**src/rtl/lc3b_types_pkg.sv**
```systemverilog
// Shared LC-3b types: opcodes, ALU operations, mux-select encodings,
// control-word layout and the control FSM state enum.
// Optional feature macro: LC3B_CTRL_INDIRECT_EN adds the LDI/STI states
// and the MDR input on the ALU operand mux.
package lc3b_types;

  // Instruction opcode, IR[15:12]
  typedef enum logic [3:0] {
    op_br   = 4'b0000,
    op_add  = 4'b0001,
    op_ldb  = 4'b0010,
    op_stb  = 4'b0011,
    op_jsr  = 4'b0100,
    op_and  = 4'b0101,
    op_ldr  = 4'b0110,
    op_str  = 4'b0111,
    op_rti  = 4'b1000,
    op_not  = 4'b1001,
    op_ldi  = 4'b1010,
    op_sti  = 4'b1011,
    op_jmp  = 4'b1100,
    op_shf  = 4'b1101,
    op_lea  = 4'b1110,
    op_trap = 4'b1111
  } lc3b_opcode;

  typedef enum logic [3:0] {
    alu_add  = 4'd0,
    alu_and  = 4'd1,
    alu_not  = 4'd2,
    alu_pass = 4'd3,
    alu_sll  = 4'd4,
    alu_srl  = 4'd5,
    alu_sra  = 4'd6
  } lc3b_aluop;

  typedef logic [1:0] lc3b_sel4mux;
  typedef logic [1:0] lc3b_mem_wmask;

  // PC input mux
  localparam lc3b_sel4mux pcmux_plus2 = 2'b00;  // PC + 2
  localparam lc3b_sel4mux pcmux_br    = 2'b01;  // PC + (offset9 << 1)
  localparam lc3b_sel4mux pcmux_baser = 2'b10;  // BaseR (JMP)

  // Register-file write-data mux
  localparam lc3b_sel4mux regfilemux_alu   = 2'b00;
  localparam lc3b_sel4mux regfilemux_mdr   = 2'b01;
  localparam lc3b_sel4mux regfilemux_pcoff = 2'b10;  // PC + (offset9 << 1), LEA

  // ALU B-operand mux
  localparam lc3b_sel4mux alumux_sr2  = 2'b00;
  localparam lc3b_sel4mux alumux_imm5 = 2'b01;
  localparam lc3b_sel4mux alumux_off6 = 2'b10;  // offset6 << 1
`ifdef LC3B_CTRL_INDIRECT_EN
  localparam lc3b_sel4mux alumux_mdr  = 2'b11;  // pointer value for MAR <- MDR
`endif

  // 2:1 mux selects
  localparam logic marmux_pc    = 1'b0;
  localparam logic marmux_alu   = 1'b1;
  localparam logic mdrmux_alu   = 1'b0;
  localparam logic mdrmux_mem   = 1'b1;
  localparam logic storemux_sr1 = 1'b0;
  localparam logic storemux_dr  = 1'b1;

  // Complete control word driven by the FSM
  typedef struct packed {
    logic          load_pc;
    logic          load_ir;
    logic          load_regfile;
    logic          load_mar;
    logic          load_mdr;
    logic          load_cc;
    lc3b_sel4mux   pcmux_sel;
    lc3b_sel4mux   regfilemux_sel;
    lc3b_sel4mux   alumux_sel;
    logic          marmux_sel;
    logic          mdrmux_sel;
    logic          storemux_sel;
    lc3b_aluop     aluop;
    logic          mem_read;
    logic          mem_write;
    lc3b_mem_wmask mem_byte_enable;
  } ctrl_t;

`ifdef LC3B_CTRL_INDIRECT_EN
  typedef enum logic [4:0] {
    FETCH1, FETCH2, FETCH3, DECODE,
    S_ADD, S_AND, S_NOT, S_BR, S_BR_TAKEN,
    S_CALC_ADDR, S_LDR1, S_LDR2, S_STR1, S_STR2,
    S_JMP, S_LEA,
    S_LDI1, S_LDI2, S_LDI3, S_LDI4,
    S_STI1, S_STI2, S_STI3, S_STI4
  } state_t;
`else
  typedef enum logic [3:0] {
    FETCH1, FETCH2, FETCH3, DECODE,
    S_ADD, S_AND, S_NOT, S_BR, S_BR_TAKEN,
    S_CALC_ADDR, S_LDR1, S_LDR2, S_STR1, S_STR2,
    S_JMP, S_LEA
  } state_t;
`endif

endpackage

```
**src/rtl/lc3b_control.sv**
```systemverilog
// LC-3b multicycle control unit: Moore FSM sequencing fetch, decode and
// execute of ADD/AND/NOT/BR/LDR/STR/JMP/LEA. Outputs decode from the
// current state only, forced to zero while reset_n is low.
// Optional feature macro: LC3B_CTRL_INDIRECT_EN adds LDI/STI sequencing;
// without it those opcodes decode as NOP.
module lc3b_control
  import lc3b_types::*;
(
  input  logic          clk,
  input  logic          reset_n,
  input  lc3b_opcode    opcode,
  input  logic          ir_imm,
  input  logic          branch_enable,
  input  logic          mem_resp,
  output logic          load_pc,
  output logic          load_ir,
  output logic          load_regfile,
  output logic          load_mar,
  output logic          load_mdr,
  output logic          load_cc,
  output lc3b_sel4mux   pcmux_sel,
  output lc3b_sel4mux   regfilemux_sel,
  output lc3b_sel4mux   alumux_sel,
  output logic          marmux_sel,
  output logic          mdrmux_sel,
  output logic          storemux_sel,
  output lc3b_aluop     aluop,
  output logic          mem_read,
  output logic          mem_write,
  output lc3b_mem_wmask mem_byte_enable
);

  state_t state;
  state_t next_state;
  ctrl_t  ctrl;

  // State register with synchronous reset to FETCH1
  always_ff @(posedge clk) begin
    // NOTE: non-blocking assignment so every flop samples pre-edge values.
    if (!reset_n) state <= FETCH1;
    else          state <= next_state;
  end

  // Next-state logic; memory-wait states hold until mem_resp
  always_comb begin
    // NOTE: default assignment first so no path leaves next_state unassigned (no latch).
    next_state = state;
    case (state)
      FETCH1: next_state = FETCH2;
      FETCH2: if (mem_resp) next_state = FETCH3;
      FETCH3: next_state = DECODE;
      DECODE: begin
        case (opcode)
          op_add:         next_state = S_ADD;
          op_and:         next_state = S_AND;
          op_not:         next_state = S_NOT;
          op_br:          next_state = S_BR;
          op_ldr, op_str: next_state = S_CALC_ADDR;
`ifdef LC3B_CTRL_INDIRECT_EN
          op_ldi, op_sti: next_state = S_CALC_ADDR;
`endif
          op_jmp:         next_state = S_JMP;
          op_lea:         next_state = S_LEA;
          default:        next_state = FETCH1;
        endcase
      end
      S_BR: next_state = branch_enable ? S_BR_TAKEN : FETCH1;
      S_CALC_ADDR: begin
        case (opcode)
          op_ldr:  next_state = S_LDR1;
          op_str:  next_state = S_STR1;
`ifdef LC3B_CTRL_INDIRECT_EN
          op_ldi:  next_state = S_LDI1;
          op_sti:  next_state = S_STI1;
`endif
          default: next_state = FETCH1;
        endcase
      end
      S_LDR1: if (mem_resp) next_state = S_LDR2;
      S_STR1: next_state = S_STR2;
      S_STR2: if (mem_resp) next_state = FETCH1;
`ifdef LC3B_CTRL_INDIRECT_EN
      S_LDI1: if (mem_resp) next_state = S_LDI2;
      S_LDI2: next_state = S_LDI3;
      S_LDI3: if (mem_resp) next_state = S_LDI4;
      S_STI1: if (mem_resp) next_state = S_STI2;
      S_STI2: next_state = S_STI3;
      S_STI3: next_state = S_STI4;
      S_STI4: if (mem_resp) next_state = FETCH1;
`endif
      default: next_state = FETCH1;
    endcase
  end

  // Output decode from current state; everything idles to zero in reset
  always_comb begin
    ctrl = '0;
    ctrl.mem_byte_enable = 2'b11;
    case (state)
      FETCH1: begin
        ctrl.load_mar   = 1'b1;
        ctrl.marmux_sel = marmux_pc;
        ctrl.load_pc    = 1'b1;
        ctrl.pcmux_sel  = pcmux_plus2;
      end
      FETCH2: begin
        ctrl.mem_read   = 1'b1;
        ctrl.load_mdr   = 1'b1;
        ctrl.mdrmux_sel = mdrmux_mem;
      end
      FETCH3: ctrl.load_ir = 1'b1;
      S_ADD, S_AND: begin
        ctrl.aluop          = (state == S_ADD) ? alu_add : alu_and;
        ctrl.alumux_sel     = ir_imm ? alumux_imm5 : alumux_sr2;
        ctrl.regfilemux_sel = regfilemux_alu;
        ctrl.load_regfile   = 1'b1;
        ctrl.load_cc        = 1'b1;
      end
      S_NOT: begin
        ctrl.aluop        = alu_not;
        ctrl.load_regfile = 1'b1;
        ctrl.load_cc      = 1'b1;
      end
      S_BR_TAKEN: begin
        ctrl.pcmux_sel = pcmux_br;
        ctrl.load_pc   = 1'b1;
      end
      S_CALC_ADDR: begin
        ctrl.alumux_sel = alumux_off6;
        ctrl.aluop      = alu_add;
        ctrl.load_mar   = 1'b1;
        ctrl.marmux_sel = marmux_alu;
      end
      S_LDR1: begin
        ctrl.mem_read   = 1'b1;
        ctrl.load_mdr   = 1'b1;
        ctrl.mdrmux_sel = mdrmux_mem;
      end
      S_LDR2: begin
        ctrl.regfilemux_sel = regfilemux_mdr;
        ctrl.load_regfile   = 1'b1;
        ctrl.load_cc        = 1'b1;
      end
      S_STR1: begin
        ctrl.storemux_sel = storemux_dr;
        ctrl.aluop        = alu_pass;
        ctrl.load_mdr     = 1'b1;
        ctrl.mdrmux_sel   = mdrmux_alu;
      end
      S_STR2: ctrl.mem_write = 1'b1;
      S_JMP: begin
        ctrl.pcmux_sel = pcmux_baser;
        ctrl.load_pc   = 1'b1;
      end
      S_LEA: begin
        ctrl.regfilemux_sel = regfilemux_pcoff;
        ctrl.load_regfile   = 1'b1;
        ctrl.load_cc        = 1'b1;
      end
`ifdef LC3B_CTRL_INDIRECT_EN
      S_LDI1, S_LDI3, S_STI1: begin
        ctrl.mem_read   = 1'b1;
        ctrl.load_mdr   = 1'b1;
        ctrl.mdrmux_sel = mdrmux_mem;
      end
      S_LDI2, S_STI2: begin
        ctrl.alumux_sel = alumux_mdr;
        ctrl.aluop      = alu_pass;
        ctrl.load_mar   = 1'b1;
        ctrl.marmux_sel = marmux_alu;
      end
      S_LDI4: begin
        ctrl.regfilemux_sel = regfilemux_mdr;
        ctrl.load_regfile   = 1'b1;
        ctrl.load_cc        = 1'b1;
      end
      S_STI3: begin
        ctrl.storemux_sel = storemux_dr;
        ctrl.aluop        = alu_pass;
        ctrl.load_mdr     = 1'b1;
        ctrl.mdrmux_sel   = mdrmux_alu;
      end
      S_STI4: ctrl.mem_write = 1'b1;
`endif
      default: ;
    endcase
    // Reset must silence strobes immediately, even mid-access
    if (!reset_n) ctrl = '0;
  end

  assign load_pc         = ctrl.load_pc;
  assign load_ir         = ctrl.load_ir;
  assign load_regfile    = ctrl.load_regfile;
  assign load_mar        = ctrl.load_mar;
  assign load_mdr        = ctrl.load_mdr;
  assign load_cc         = ctrl.load_cc;
  assign pcmux_sel       = ctrl.pcmux_sel;
  assign regfilemux_sel  = ctrl.regfilemux_sel;
  assign alumux_sel      = ctrl.alumux_sel;
  assign marmux_sel      = ctrl.marmux_sel;
  assign mdrmux_sel      = ctrl.mdrmux_sel;
  assign storemux_sel    = ctrl.storemux_sel;
  assign aluop           = ctrl.aluop;
  assign mem_read        = ctrl.mem_read;
  assign mem_write       = ctrl.mem_write;
  assign mem_byte_enable = ctrl.mem_byte_enable;

endmodule

```
**config.mk**
```make
export PLATFORM = ihp-sg13g2
export DESIGN_NAME = lc3b_control
export DESIGN_NICKNAME = d
export VERILOG_FILES = /design/src/rtl/lc3b_types_pkg.sv /design/src/rtl/lc3b_control.sv
export SDC_FILE = /design/constraint.sdc
export NUM_CORES = 1
export LEC_CHECK = 0
export BUFFER_PORTS_ARGS = -buffer_cell sg13g2_buf_4
export CELL_PAD_IN_SITES_DETAIL_PLACEMENT = 0
export CELL_PAD_IN_SITES_GLOBAL_PLACEMENT = 1
export CORE_AREA = 25 25 88 91
export CTS_CLUSTER_DIAMETER = 120
export DETAILED_ROUTE_END_ITERATION = 10
export DIE_AREA = 0 0 113 116
export PLACE_DENSITY = 0.83
export SLEW_MARGIN = 20
export SYNTH_ARGS = -nofsm -noshare
export SYNTH_HDL_FRONTEND = slang
export SYNTH_SLANG_ARGS = --single-unit
```
**constraint.sdc**
```tcl
create_clock -name clk -period 1.9 [get_ports clk]
set_input_delay 0.38 -clock clk [delete_from_list [all_inputs] [get_ports clk]]
set_output_delay 0.38 -clock clk [all_outputs]
set_load 0.02 [all_outputs]
```
# Word-level counts from Yosys, hierarchy flattened
# Memory sizes are Yosys's and may differ from the RTL's.
# Cells that the tools add are included.
# totals
ff_bits,4
mem_bits_ro,64
mem_count,1
# op_classes
n_eq_ne,20
muxes,22
reduce_logical,8
# mem_list
memory,depth,word_bits,rd,rd_clocked_by_memory_dff,wr,line,text
(name not given),16,4,1,0,0,lc3b_control.sv:53,case (opcode)
# ops
cell,n
4-bit case mux with 9 select lines,1
4-bit == test (second input constant),8
4-bit by 3-bit == test with 1-bit output (second input constant),6
23-bit 2-to-1 mux,1
4-bit 2-to-1 mux,4
2-bit case mux with 2 select lines,3
1-bit 2-to-1 mux,11
4-bit by 2-bit == test with 1-bit output (second input constant),2
4-bit case mux with 2 select lines,1
2-bit != test (second input constant),3
2-bit case mux with 3 select lines,1
2-bit OR reduction,3
3-bit OR reduction,2
5-bit OR reduction,1
4-bit by 1-bit == test with 1-bit output (second input constant),1
4-bit zero test,1
3-bit AND reduction,1

# Logic depth before layout (Yosys ltp)
# Gate-level depths: netlist (run 1).
# depth
word_depth,4
mapped_depth,6
ltp_nobuf,5

# Least setup slack after synthesis (run 1)
# No wires, ideal clock.
# synth_timing
path_type,input to output
from,input port reset_n
to,output port load_mdr
t_arrival_ps,1032
setup_slack_ps,488
stages,4
path_buffers,1
cell_sequence,buf_2 nand2b_1 nor3_1 or2_1
# synth_between
elab_chain_cells,1
# synth_rtl
element,line,text
from (decl),lc3b_control.sv:10,"input logic reset_n,"
23-bit 2-to-1 mux,lc3b_control.sv:188,if (!reset_n) ctrl = '0;
to (decl),lc3b_control.sv:19,"output logic load_mdr,"
# Every way passes these cells.

# Worst setup path in the final report (run 1)
# layout_timing
from,register state[1]
to,output port load_mdr
# layout_between
elab_chain_cells,4
# layout_rtl
element,line,text
from (decl),lc3b_control.sv:33,state_t state;
from (signal assigned),lc3b_control.sv:41,else state <= next_state;
4-bit == test / 4-bit by 1-bit == test with 1-bit output (equally long branches),lc3b_control.sv:99,case (state)
3-bit OR reduction (no line) *,--,
1-bit 2-to-1 mux *,lc3b_control.sv:99,
23-bit 2-to-1 mux *,lc3b_control.sv:188,
# Every way passes the cells marked *; elsewhere a longest branch is shown, timed or not.

==> insert_results.sql, run 1 <==
INSERT INTO impl_metrics (metric_group, metric, value, unit) VALUES
('layout', 'largest_register_ff_count', '4', ''),
('floorplan', 'die_area', '13100', 'µm²'),
('worst_setup_path', 'critPathCaptureType', 'primary output', ''),
('grt', 'grt_overflow_total', '0', ''),
('floorplan', 'placementRows', '17', ''),
('worst_setup_path', 'crit_arrival', '1.09', 'ns'),
('detailed_routing', 'metal4RoutedLength', '9', 'µm'),
('detailed_routing', 'total_metal3_wirelength_after_detailed_routing', '1520', 'µm'),
('synthesis', 'ys_seq_elements', '4', ''),
('clock_network', 'cts-buffers-inserted', '3', ''),
('synthesis', 'syn-mean-instance-area', '11.4', 'µm²'),
('clock_network', 'tritoncts', 'done', ''),
('grt', 'track_usage', '0.0348', ''),
('power', 'pwr-share-comb', '0.498', ''),
('floorplan', 'initial_core_util', '0.323', ''),
('power', 'vdd.ir_drop.worst', '0.00104', 'V'),
('synthesis', 'synth_commonest_cells', 'sg13g2_nor2_1, sg13g2_a21oi_1, sg13g2_o21ai_1, sg13g2_buf_1, sg13g2_nand2b_1', ''),
('detailed_routing', 'wirelength', '3260', 'µm'),
('placed_design', 'placedCellCount', '141', ''),
('placed_design', 'area_after_detailed_placement', '1620', 'µm²'),
('clock_network', 'clock_pin_transition_on_the_worst_setup_and_hold_timing_paths', '0.03', 'ns'),
('layout', 'postLayoutCellArea', '1650', 'µm²'),
('run_status', 'status', 'finished clean', ''),
('power', 'power.share.clock', '0.136', ''),
('sta', 'finalHoldViolCount', '0', ''),
('floorplan', 'ios', '32', ''),
('detailed_routing', 'via_count', '784', ''),
('worst_setup_path', 'timing.critical_path.fanout_max', '7', ''),
('power', 'seq_power_share', '0.366', ''),
('layout', 'drive_above_1_share', '0.285', ''),
('power', 'cellLeakagePower', '153', 'nW'),
('layout', 'synthesis_to_layout_area_growth', '27.5', '%'),
('sta', 'timing.hold.ws', '0.410', 'ns'),
('sta', 'finalWorstPathRequiredPeriod', '1.47', 'ns'),
('floorplan', 'core-area', '4010', 'µm²'),
('floorplan', 'die_w', '113', 'µm'),
('detailed_routing', 'detail-route-antenna-nets', '0', ''),
('power', 'power.density', '233', 'nW/µm²'),
('layout', 'n_antenna_cell', '0', ''),
('sta', 'rsz0062_at_grt', 'no', ''),
('worst_setup_path', 'crit_required', '1.52', 'ns'),
('power', 'switchingPower', '136', 'µW'),
('worst_setup_path', 'worst_path_largest_cell_delay', '0.23', 'ns'),
('worst_setup_path', 'critical_path.startpoint_type', 'flip-flop', ''),
('clock_network', 'cts_resized', '0', ''),
('synthesis', 'netlist-cell-type-count', '32', ''),
('worst_setup_path', 'worst-path-buf-inv', '2', ''),
('placed_design', 'port_buffers', '29', ''),
('grt', 'grt_max_degree', '9', ''),
('synthesis', 'synth_cells', '113', ''),
('sta', 'maximum_clock_frequency', '679', 'MHz'),
('detailed_routing', 'avgRoutedWirePerCell', '22.6', 'µm'),
('synthesis', 'yosysMostFrequentCell', 'sg13g2_nor2_1', ''),
('worst_setup_path', 'crit_slowest_cell', 'sg13g2_dfrbpq_1', ''),
('sta', 'timing_worst_slew_pin_value', '0.160', 'ns'),
('synthesis', 'yosys_warnings', '1', ''),
('synthesis', 'synth_largest_type_area_fraction', '0.151', ''),
('clock_network', 'clock_path_buffers', '2', ''),
('detailed_routing', 'detail_route.first_pass.iterations', '4', ''),
('placed_design', 'gp_routability_congestion', '0.535', ''),
('synthesis', 'yosysSeqAreaShare', '0.151', ''),
('clock_network', 'cts.repair_timing.setup_buffer_count', '0', ''),
('worst_setup_path', 'timing.critical_path.cells', 'buf_1, nor2b_2, a21oi_1, nor2_1, or2_1, buf_4', ''),
('power', 'p_total', '384', 'µW'),
('layout', 'nets_final', '155', ''),
('grt', 'first_global_vias', '822', ''),
('layout', 'top_regs', 'state (4)', ''),
('power', 'fraction_of_power_spent_switching_nets', '0.353', ''),
('worst_setup_path', 'worst-setup-path-type', 'flip-flop to primary output', ''),
('synthesis', 'synth.area.top_cells', 'sg13g2_dfrbpq_1, sg13g2_buf_8, sg13g2_nor2_1', ''),
('sta', 'clock-skew-final', '0.00149', 'ns');
-- cell usage in the layout, fill, tap and decap left out, types with 2 or more instances in the layout --
cell	n
sg13g2_a21oi_1	9
sg13g2_a21oi_2	2
sg13g2_a22oi_1	3
sg13g2_and3_1	3
sg13g2_buf_1	9
sg13g2_buf_2	3
sg13g2_buf_4	29
sg13g2_dfrbpq_1	4
sg13g2_inv_1	4
sg13g2_nand2_1	5
sg13g2_nand2b_1	7
sg13g2_nand2b_2	2
sg13g2_nand3_1	6
sg13g2_nand3b_1	2
sg13g2_nor2_1	13
sg13g2_nor2b_1	6
sg13g2_nor2b_2	3
sg13g2_nor3_1	5
sg13g2_o21ai_1	9
sg13g2_or2_1	4
sg13g2_tiehi	4
sg13g2_tielo	2
-- per-layer routing --
layer	share of wire	up-vias	global-route usage
Metal5	0	-	0
Metal4	0.0028	0	0
Metal3	0.47	2	0.0574
Metal2	0.53	349	0.0844
Metal1	-	433	-
-- tightest hold or removal path, delay by kind of cell, from the launching register on --
kind / cells / cell delay, ns
and+or+nand+nor: 1 / 0.06
AOI/OAI and AO/OA: 1 / 0.07
DFF: 1 / 0.23
-- final timing paths --
path / slack [ns] / cells after the start / to / start
worst max-delay path: 0.43 / 6 / load_mdr / state[1]
worst min-delay path: 0.41 / 2 / state[1] / state[1]
worst max register to register: 0.82 / 6 / state[2] / state[1]
worst min register to register: 0.41 / 2 / state[1] / state[1]
-- final cells by class --
class / instances / area [µm²]
fill: 281 / 2360
multi-input combinational: 88 / 867
timing repair buffer: 38 / 486
sequential: 4 / 196
tie: 6 / 43.5
inverter: 5 / 29.0
clock buffer: 3 / 27.2
-- cell families (layout without fill, tap and decap cells) --
group / count (synthesis) / count (layout) / share of synthesized area
AOI/OAI and AO/OA: 24 / 24 / 0.184
and+or+nand+nor: 61 / 61 / 0.450
buffers and inverters: 19 / 46 / 0.167
muxes: 1 / 1 / 0.0140
other: 2 / 6 / 0.0112
DFF: 4 / 4 / 0.151
xor gates and xnor gates: 2 / 2 / 0.0224
-- power groups by stage --
stage	Sequential [mW]	Clock (mW)	Combinational, mW
after floorplan	0.138	0	0.156
after global placement	0.142	0	0.192
after detailed placement	0.141	0	0.192
after CTS	0.140	0.0544	0.192
after global routing	0.142	0.0585	0.211
final	0.141	0.0521	0.191
(Power assumes the default switching activity.)
==> run 2: changes to the inputs <==
ABC_AREA = 1   (was default)
PLACE_DENSITY = 0.82   (was 0.83)
clock period = 1.5 ns   (was 1.9 ns; I/O delays follow)
==> insert_results.sql, run 2 <==
INSERT INTO impl_metrics (metric_group, metric, value, unit) VALUES
('clock_network', 'root_buffer', 'sg13g2_buf_2', ''),
('sta', 'finalHoldViolCount', '0', ''),
('run_status', 'status', 'finished clean', ''),
('clock_network', 'postCtsHoldBufs', '0', ''),
('layout', 'nets_final', '165', ''),
('synthesis', 'synth_largest_type_area_fraction', '0.168', ''),
('clock_network', 'tritoncts', 'done', ''),
('sta', 'finalWorstPathRequiredPeriod', '1.35', 'ns'),
('detailed_routing', 'detail-route-antenna-nets', '0', ''),
('floorplan', 'initial_core_util', '0.290', ''),
('layout', 'n_antenna_cell', '0', ''),
('sta', 'timing.hold.ws', '0.412', 'ns'),
('layout', 'n_fill_cell', '295', ''),
('grt', 'grt_pass1_wl', '5090', 'µm'),
('power', 'vdd.ir_drop.worst', '0.00166', 'V'),
('placed_design', 'gp_routability_congestion', '0.559', ''),
('synthesis', 'netlist-cell-type-count', '18', ''),
('clock_network', 'clk-insertion-delay-late', '0.13', 'ns'),
('worst_setup_path', 'r2r_start', 'state[3]', ''),
('synthesis', 'synth_area', '1160', 'µm²'),
('synthesis', 'synth_commonest_cells', 'sg13g2_nor2_1, sg13g2_nand2_1, sg13g2_inv_1, sg13g2_nand3_1, sg13g2_nand2_2', ''),
('worst_setup_path', 'crit_required', '1.20', 'ns'),
('sta', 'worst_slew_slack_as_a_fraction_of_its_limit', '0.928', ''),
('clock_network', 'clock_net_sink_count', '4', ''),
('worst_setup_path', 'critPathCaptureType', 'primary output', ''),
('synthesis', 'synth_cells', '124', ''),
('min_path', 'hold_path.startpoint', 'state[2]', ''),
('floorplan', 'die_area', '13100', 'µm²'),
('floorplan', 'core-area', '4010', 'µm²'),
('placed_design', 'port_buffers', '29', ''),
('placed_design', 'dpl.hpwl', '2850', 'µm'),
('grt', 'grt_max_degree', '9', ''),
('detailed_routing', 'initialDrtViolationCount', '50', ''),
('floorplan', 'well_tap_count', '0', ''),
('grt', 'first_global_vias', '811', ''),
('grt', 'globalRoutemetal3Util', '0.0479', ''),
('clock_network', 'cts_resized', '0', ''),
('layout', 'drive_above_1_share', '0.344', ''),
('worst_setup_path', 'critPathCapture', 'aluop[1]', ''),
('grt', 'gr-max-usage-layer', 'Metal2', ''),
('detailed_routing', 'avgRoutedWirePerCell', '21.3', 'µm'),
('worst_setup_path', 'worst-setup-path-type', 'flip-flop to primary output', ''),
('floorplan', 'die_w', '113', 'µm'),
('worst_setup_path', 'worst_setup_path_startpoint', 'state[2]', ''),
('clock_network', 'clock_path_buffers', '2', ''),
('synthesis', 'ys_seq_elements', '4', ''),
('worst_setup_path', 'critical_path.startpoint_type', 'flip-flop', ''),
('grt', 'metal4_usage_in_global_routing', '0', ''),
('layout', 'top_regs', 'state (4)', ''),
('worst_setup_path', 'crit_arrival', '1.05', 'ns'),
('layout', 'mostFrequentLayoutCell', 'sg13g2_buf_4', ''),
('worst_setup_path', 'r2r-end', 'state[0]', ''),
('run', 'timing.max_cap.violations', '0', ''),
('synthesis', 'post_synth_xor_area_fraction', '0', ''),
('sta', 'layout_worst_path_cycle_share', '0.898', ''),
('clock_network', 'cts-htree-levels', '1', ''),
('synthesis', 'syn-mean-instance-area', '9.39', 'µm²'),
('synthesis', 'yosys.area_share.simple', '0.562', ''),
('clock_network', 'cts-buffers-inserted', '3', ''),
('detailed_routing', 'detail_route.first_pass.iterations', '4', ''),
('detailed_routing', 'via_count', '795', ''),
('layout', 'synthesis_to_layout_area_growth', '37.2', '%'),
('synthesis', 'proportion_of_synthesized_area_in_mux_cells', '0', ''),
('grt', 'track_usage', '0.0348', ''),
('clock_network', 'clock_pin_transition_on_the_worst_setup_and_hold_timing_paths', '0.03', 'ns'),
('synthesis', 'synth_compound_gate_area_share', '0.106', ''),
('grt', 'grt_overflow_total', '0', ''),
('layout', 'final_cell_mix', 'sg13g2_buf_4, sg13g2_nor2_1, sg13g2_nand2_1', ''),
('synthesis', 'synthDominantAreaCellType', 'sg13g2_dfrbpq_1', ''),
('power', 'cellLeakagePower', '155', 'nW'),
('synthesis', 'yosysMostFrequentCell', 'sg13g2_nor2_1', ''),
('sta', 'maximum_clock_frequency', '742', 'MHz'),
('sta', 'finalMaxSlewViolations', '0', ''),
('power', 'power.density', '314', 'nW/µm²'),
('synthesis', 'synthFlopType', 'sg13g2_dfrbpq_1', ''),
('worst_setup_path', 'rr_worst_depth', '6', ''),
('synthesis', 'combinational_family_with_the_most_area_after_synthesis', 'simple AND/OR/NAND/NOR gates', ''),
('grt', 'grt_antenna_before_repair', '0', ''),
('sta', 'timing.setup.tns', '0', 'ns'),
('synthesis', 'synth.area.top_cells', 'sg13g2_dfrbpq_1, sg13g2_nor2_1, sg13g2_nand2_1', ''),
('floorplan', 'placementRows', '17', ''),
('floorplan', 'die_y', '116', 'µm'),
('sta', 'rsz0062_at_grt', 'no', ''),
('worst_setup_path', 'reg2reg_setup_slack', '0.56', 'ns'),
('grt', 'grt_util_metal2', '0.0960', ''),
('sta', 'clock-skew-final', '0.00178', 'ns'),
('min_path', 'hold_class', 'flip-flop to flip-flop', ''),
('synthesis', 'yosysSeqAreaShare', '0.168', ''),
('detailed_routing', 'wirelength', '3280', 'µm'),
('layout', 'max_flop_register', 'state', ''),
('synthesis', 'yosys_warnings', '1', ''),
('sta', 'timing_worst_slew_pin_value', '0.180', 'ns'),
('clock_network', 'cts.repair_timing.setup_buffer_count', '0', ''),
('detailed_routing', 'route.detailed.drc', '0', ''),
('layout', 'largest_register_ff_count', '4', ''),
('sta', 'setup-violations-final', '0', ''),
('worst_setup_path', 'timing.critical_path.fanout_max', '6', ''),
('detailed_routing', 'vias_per_cell', '5.16', ''),
('sta', 'max_fanout_violation_count', '0', ''),
('floorplan', 'ios', '32', '');
==> run 2: cell count changes after synthesis, sizes merged, moves of 4 or more <==
cell	change
nand2b	-8
nor2	+17
nor2b	-8
nand3	+6
a21oi	-5
or2	-4
inv	+15
buf	-7
nand2	+24
==> run 2: where the power goes <==
group          internal [mW]  switching [mW]
Combinational         0.0973           0.149
Sequential             0.168          0.0239
Clock                 0.0389          0.0251
Total                  0.304           0.198
==> run 2: worst min-delay path by stage <==
stage	cells past startpoint	slack (ns)	endpoint
2_1_floorplan	2	0.36	state[2]
6_report	2	0.41	state[2]
3_5_place_dp	2	0.40	state[2]
5_1_grt	4	0.44	state[1]
3_3_place_gp	2	0.41	state[2]
4_1_cts	2	0.41	state[2]
==> run 2: final cells by class <==
cell class                      count  area (µm²)  share of cell area
Tie cell                            6        43.5              0.0272
Clock buffer                        3        27.2              0.0170
Inverter                           20         125              0.0783
Multi-Input combinational cell     91         778               0.487
Timing Repair Buffer               30         428               0.268
Sequential cell                     4         196               0.123
==> run 2: worst max-delay path, stage by stage (launching register included) <==
cell and delay [ns]:
sg13g2_dfrbpq_1 0.27, sg13g2_inv_1 0.10, sg13g2_nor2_1 0.12, sg13g2_nand2_1 0.14, sg13g2_o21ai_1 0.14, sg13g2_buf_4 0.14
==> run 2: cell families after synthesis <==
| family | count (synthesis) |
|---|---|
| other | 2 |
| buffers and inverters | 27 |
| and+or+nand+nor | 78 |
| DFF | 4 |
| AOI/OAI and AO/OA | 13 |
==> run 2: stage by stage <==
step	power [mW]	instance area (µm²)	worst slack, ns	util	cells
floorplan	0.346	1190	0.360	-	128
global placement	0.440	1570	0.275	0.392	151
detailed placement	0.441	1570	0.251	0.392	151
CTS	0.506	1600	0.155	0.399	154
global route	0.543	1600	0.0297	0.399	154
finish	0.502	1600	0.153	0.399	154
==> run 2: metal layers <==
metal   vias up  routed length [µm]
Metal1      434                   -
Metal2      346                1880
Metal3       15                1350
Metal4        0                  52
Metal5        -                   0
==> run 3: changes to the inputs <==
PLACE_DENSITY = default   (was 0.82)
PLACE_DENSITY_LB_ADDON = 0.1   (was default)
==> insert_results.sql, run 3 (synthesized netlist as in run 2, its figures left out) <==
INSERT INTO impl_metrics (metric_group, metric, value, unit) VALUES
('run_status', 'status', 'finished clean', ''),
('floorplan', 'placementRows', '17', ''),
('detailed_routing', 'via_count', '784', ''),
('sta', 'worst_slew_slack_as_a_fraction_of_its_limit', '0.931', ''),
('sta', 'setup-violations-final', '0', ''),
('detailed_routing', 'metal4RoutedLength', '0', 'µm'),
('grt', 'grt_antenna_before_repair', '0', ''),
('placed_design', 'port_buffers', '29', ''),
('sta', 'finalWorstPathRequiredPeriod', '1.30', 'ns'),
('worst_setup_path', 'crit_slowest_cell', 'sg13g2_dfrbpq_1', ''),
('power', 'cellLeakagePower', '154', 'nW'),
('detailed_routing', 'detail-route-antenna-nets', '0', ''),
('detailed_routing', 'total_metal3_wirelength_after_detailed_routing', '1530', 'µm'),
('grt', 'grt_overflow_total', '0', ''),
('layout', 'n_fill_cell', '293', ''),
('layout', 'nets_final', '165', ''),
('clock_network', 'clock_pin_transition_on_the_worst_setup_and_hold_timing_paths', '0.03', 'ns'),
('sta', 'layout_worst_path_cycle_share', '0.869', ''),
('placed_design', 'dpl.hpwl', '2860', 'µm'),
('detailed_routing', 'detail_route.first_pass.iterations', '3', ''),
('clock_network', 'clk-insertion-delay-late', '0.13', 'ns'),
('clock_network', 'root_buffer', 'sg13g2_buf_2', ''),
('layout', 'top_regs', 'state (4)', ''),
('sta', 'maximum_clock_frequency', '768', 'MHz'),
('sta', 'finalHoldViolCount', '0', ''),
('floorplan', 'core-area', '4010', 'µm²'),
('clock_network', 'clock_path_buffers', '2', ''),
('worst_setup_path', 'timing.critical_path.fanout_max', '6', ''),
('power', 'vdd.ir_drop.worst', '0.00192', 'V'),
('layout', 'multi_input_area', '778', 'µm²'),
('worst_setup_path', 'crit_arrival', '1.00', 'ns'),
('sta', 'finalMaxSlewViolations', '0', ''),
('grt', 'track_usage', '0.0355', ''),
('floorplan', 'die_area', '13100', 'µm²'),
('floorplan', 'die_y', '116', 'µm'),
('worst_setup_path', 'timing.critical_path.cells', 'inv_1, nor2_1, nand2_1, o21ai_1, buf_4', ''),
('grt', 'grt_pass1_wl', '5230', 'µm'),
('detailed_routing', 'routedLengthmetal2', '1720', 'µm'),
('floorplan', 'ios', '32', ''),
('layout', 'mostFrequentLayoutCell', 'sg13g2_buf_4', ''),
('layout', 'n_antenna_cell', '0', ''),
('layout', 'max_flop_register', 'state', ''),
('worst_setup_path', 'critical_path.startpoint_type', 'flip-flop', ''),
('sta', 'timing.setup.tns', '0', 'ns'),
('clock_network', 'cts-buffers-inserted', '3', ''),
('clock_network', 'postCtsHoldBufs', '0', ''),
('sta', 'clock-skew-final', '0.00219', 'ns'),
('grt', 'grt_max_degree', '9', ''),
('run', 'timing.max_cap.violations', '0', ''),
('placed_design', 'gp_routability_congestion', '0.515', ''),
('detailed_routing', 'wirelength', '3240', 'µm'),
('floorplan', 'initial_core_util', '0.290', ''),
('clock_network', 'cts.repair_timing.setup_buffer_count', '0', ''),
('layout', 'sequential_cell_area', '196', 'µm²'),
('clock_network', 'tritoncts', 'done', ''),
('layout', 'drive_above_1_share', '0.344', ''),
('power', 'power.density', '313', 'nW/µm²'),
('sta', 'timing.hold.ws', '0.420', 'ns'),
('clock_network', 'cts_resized', '0', ''),
('sta', 'timing_worst_slew_pin_value', '0.173', 'ns'),
('clock_network', 'cts-htree-levels', '1', ''),
('layout', 'synthesis_to_layout_area_growth', '37.2', '%'),
('floorplan', 'well_tap_count', '0', ''),
('worst_setup_path', 'worst_path_largest_cell_delay', '0.27', 'ns'),
('sta', 'rsz0062_at_grt', 'no', ''),
('layout', 'final_cell_mix', 'sg13g2_buf_4, sg13g2_nor2_1, sg13g2_nand2_1', ''),
('floorplan', 'die_w', '113', 'µm'),
('detailed_routing', 'vias_per_cell', '5.09', ''),
('sta', 'max_fanout_violation_count', '0', ''),
('worst_setup_path', 'crit_required', '1.20', 'ns'),
('grt', 'first_global_vias', '860', ''),
('detailed_routing', 'initialDrtViolationCount', '29', ''),
('detailed_routing', 'avgRoutedWirePerCell', '21.1', 'µm'),
('min_path', 'hold_class', 'input pin to flip-flop', ''),
('worst_setup_path', 'worst-setup-path-type', 'flip-flop to primary output', ''),
('detailed_routing', 'route.detailed.drc', '0', ''),
('worst_setup_path', 'critPathCaptureType', 'primary output', ''),
('layout', 'largest_register_ff_count', '4', ''),
('clock_network', 'clock_net_sink_count', '4', '');
-- run 3: final timing paths --
check,startpoint,endpoint,slack (ns),cells after the start
setup reg to reg,state[3],state[0],0.56,6
hold reg to reg,state[2],state[2],0.43,2
hold / removal,mem_resp,state[0],0.42,4
setup / recovery,state[2],aluop[1],0.20,5
-- run 3: per-stage QoR --
stage / setup WS [ns] / power, mW / cells / instance area, µm² / util
floorplan: 0.360 / 0.346 / 128 / 1190 / -
global placement: 0.282 / 0.443 / 151 / 1570 / 0.392
detailed placement: 0.256 / 0.443 / 151 / 1570 / 0.392
CTS: 0.185 / 0.509 / 154 / 1600 / 0.399
global route: 0.0699 / 0.546 / 154 / 1600 / 0.399
finish: 0.197 / 0.500 / 154 / 1600 / 0.399
-- run 3: power breakdown --
part	switching, mW	internal, mW
sequential	0.0231	0.168
clock	0.0242	0.0389
combinational	0.149	0.0974
-- run 3: metal layers --
| layer | up-vias | share of wire | track usage |
|---|---|---|---|
| Metal5 | - | 0 | 0 |
| Metal2 | 348 | 0.53 | 0.0844 |
| Metal4 | 0 | 0 | 0 |
| Metal3 | 0 | 0.47 | 0.0596 |
| Metal1 | 436 | - | - |
-- run 3: area by class of cell --
cell class	count	area share
Timing Repair Buffer	30	0.268
Multi-Input combinational cell	91	0.487
Tie cell	6	0.0272
Inverter	20	0.0783
Clock buffer	3	0.0170
Sequential cell	4	0.123
-- run 3: worst max-delay path, delay by kind of cell (launching register included) --
kind,cells,cell delay [ns]
flops,1,0.27
simple gates,2,0.25
buf+inv,2,0.22
compound gates,1,0.12
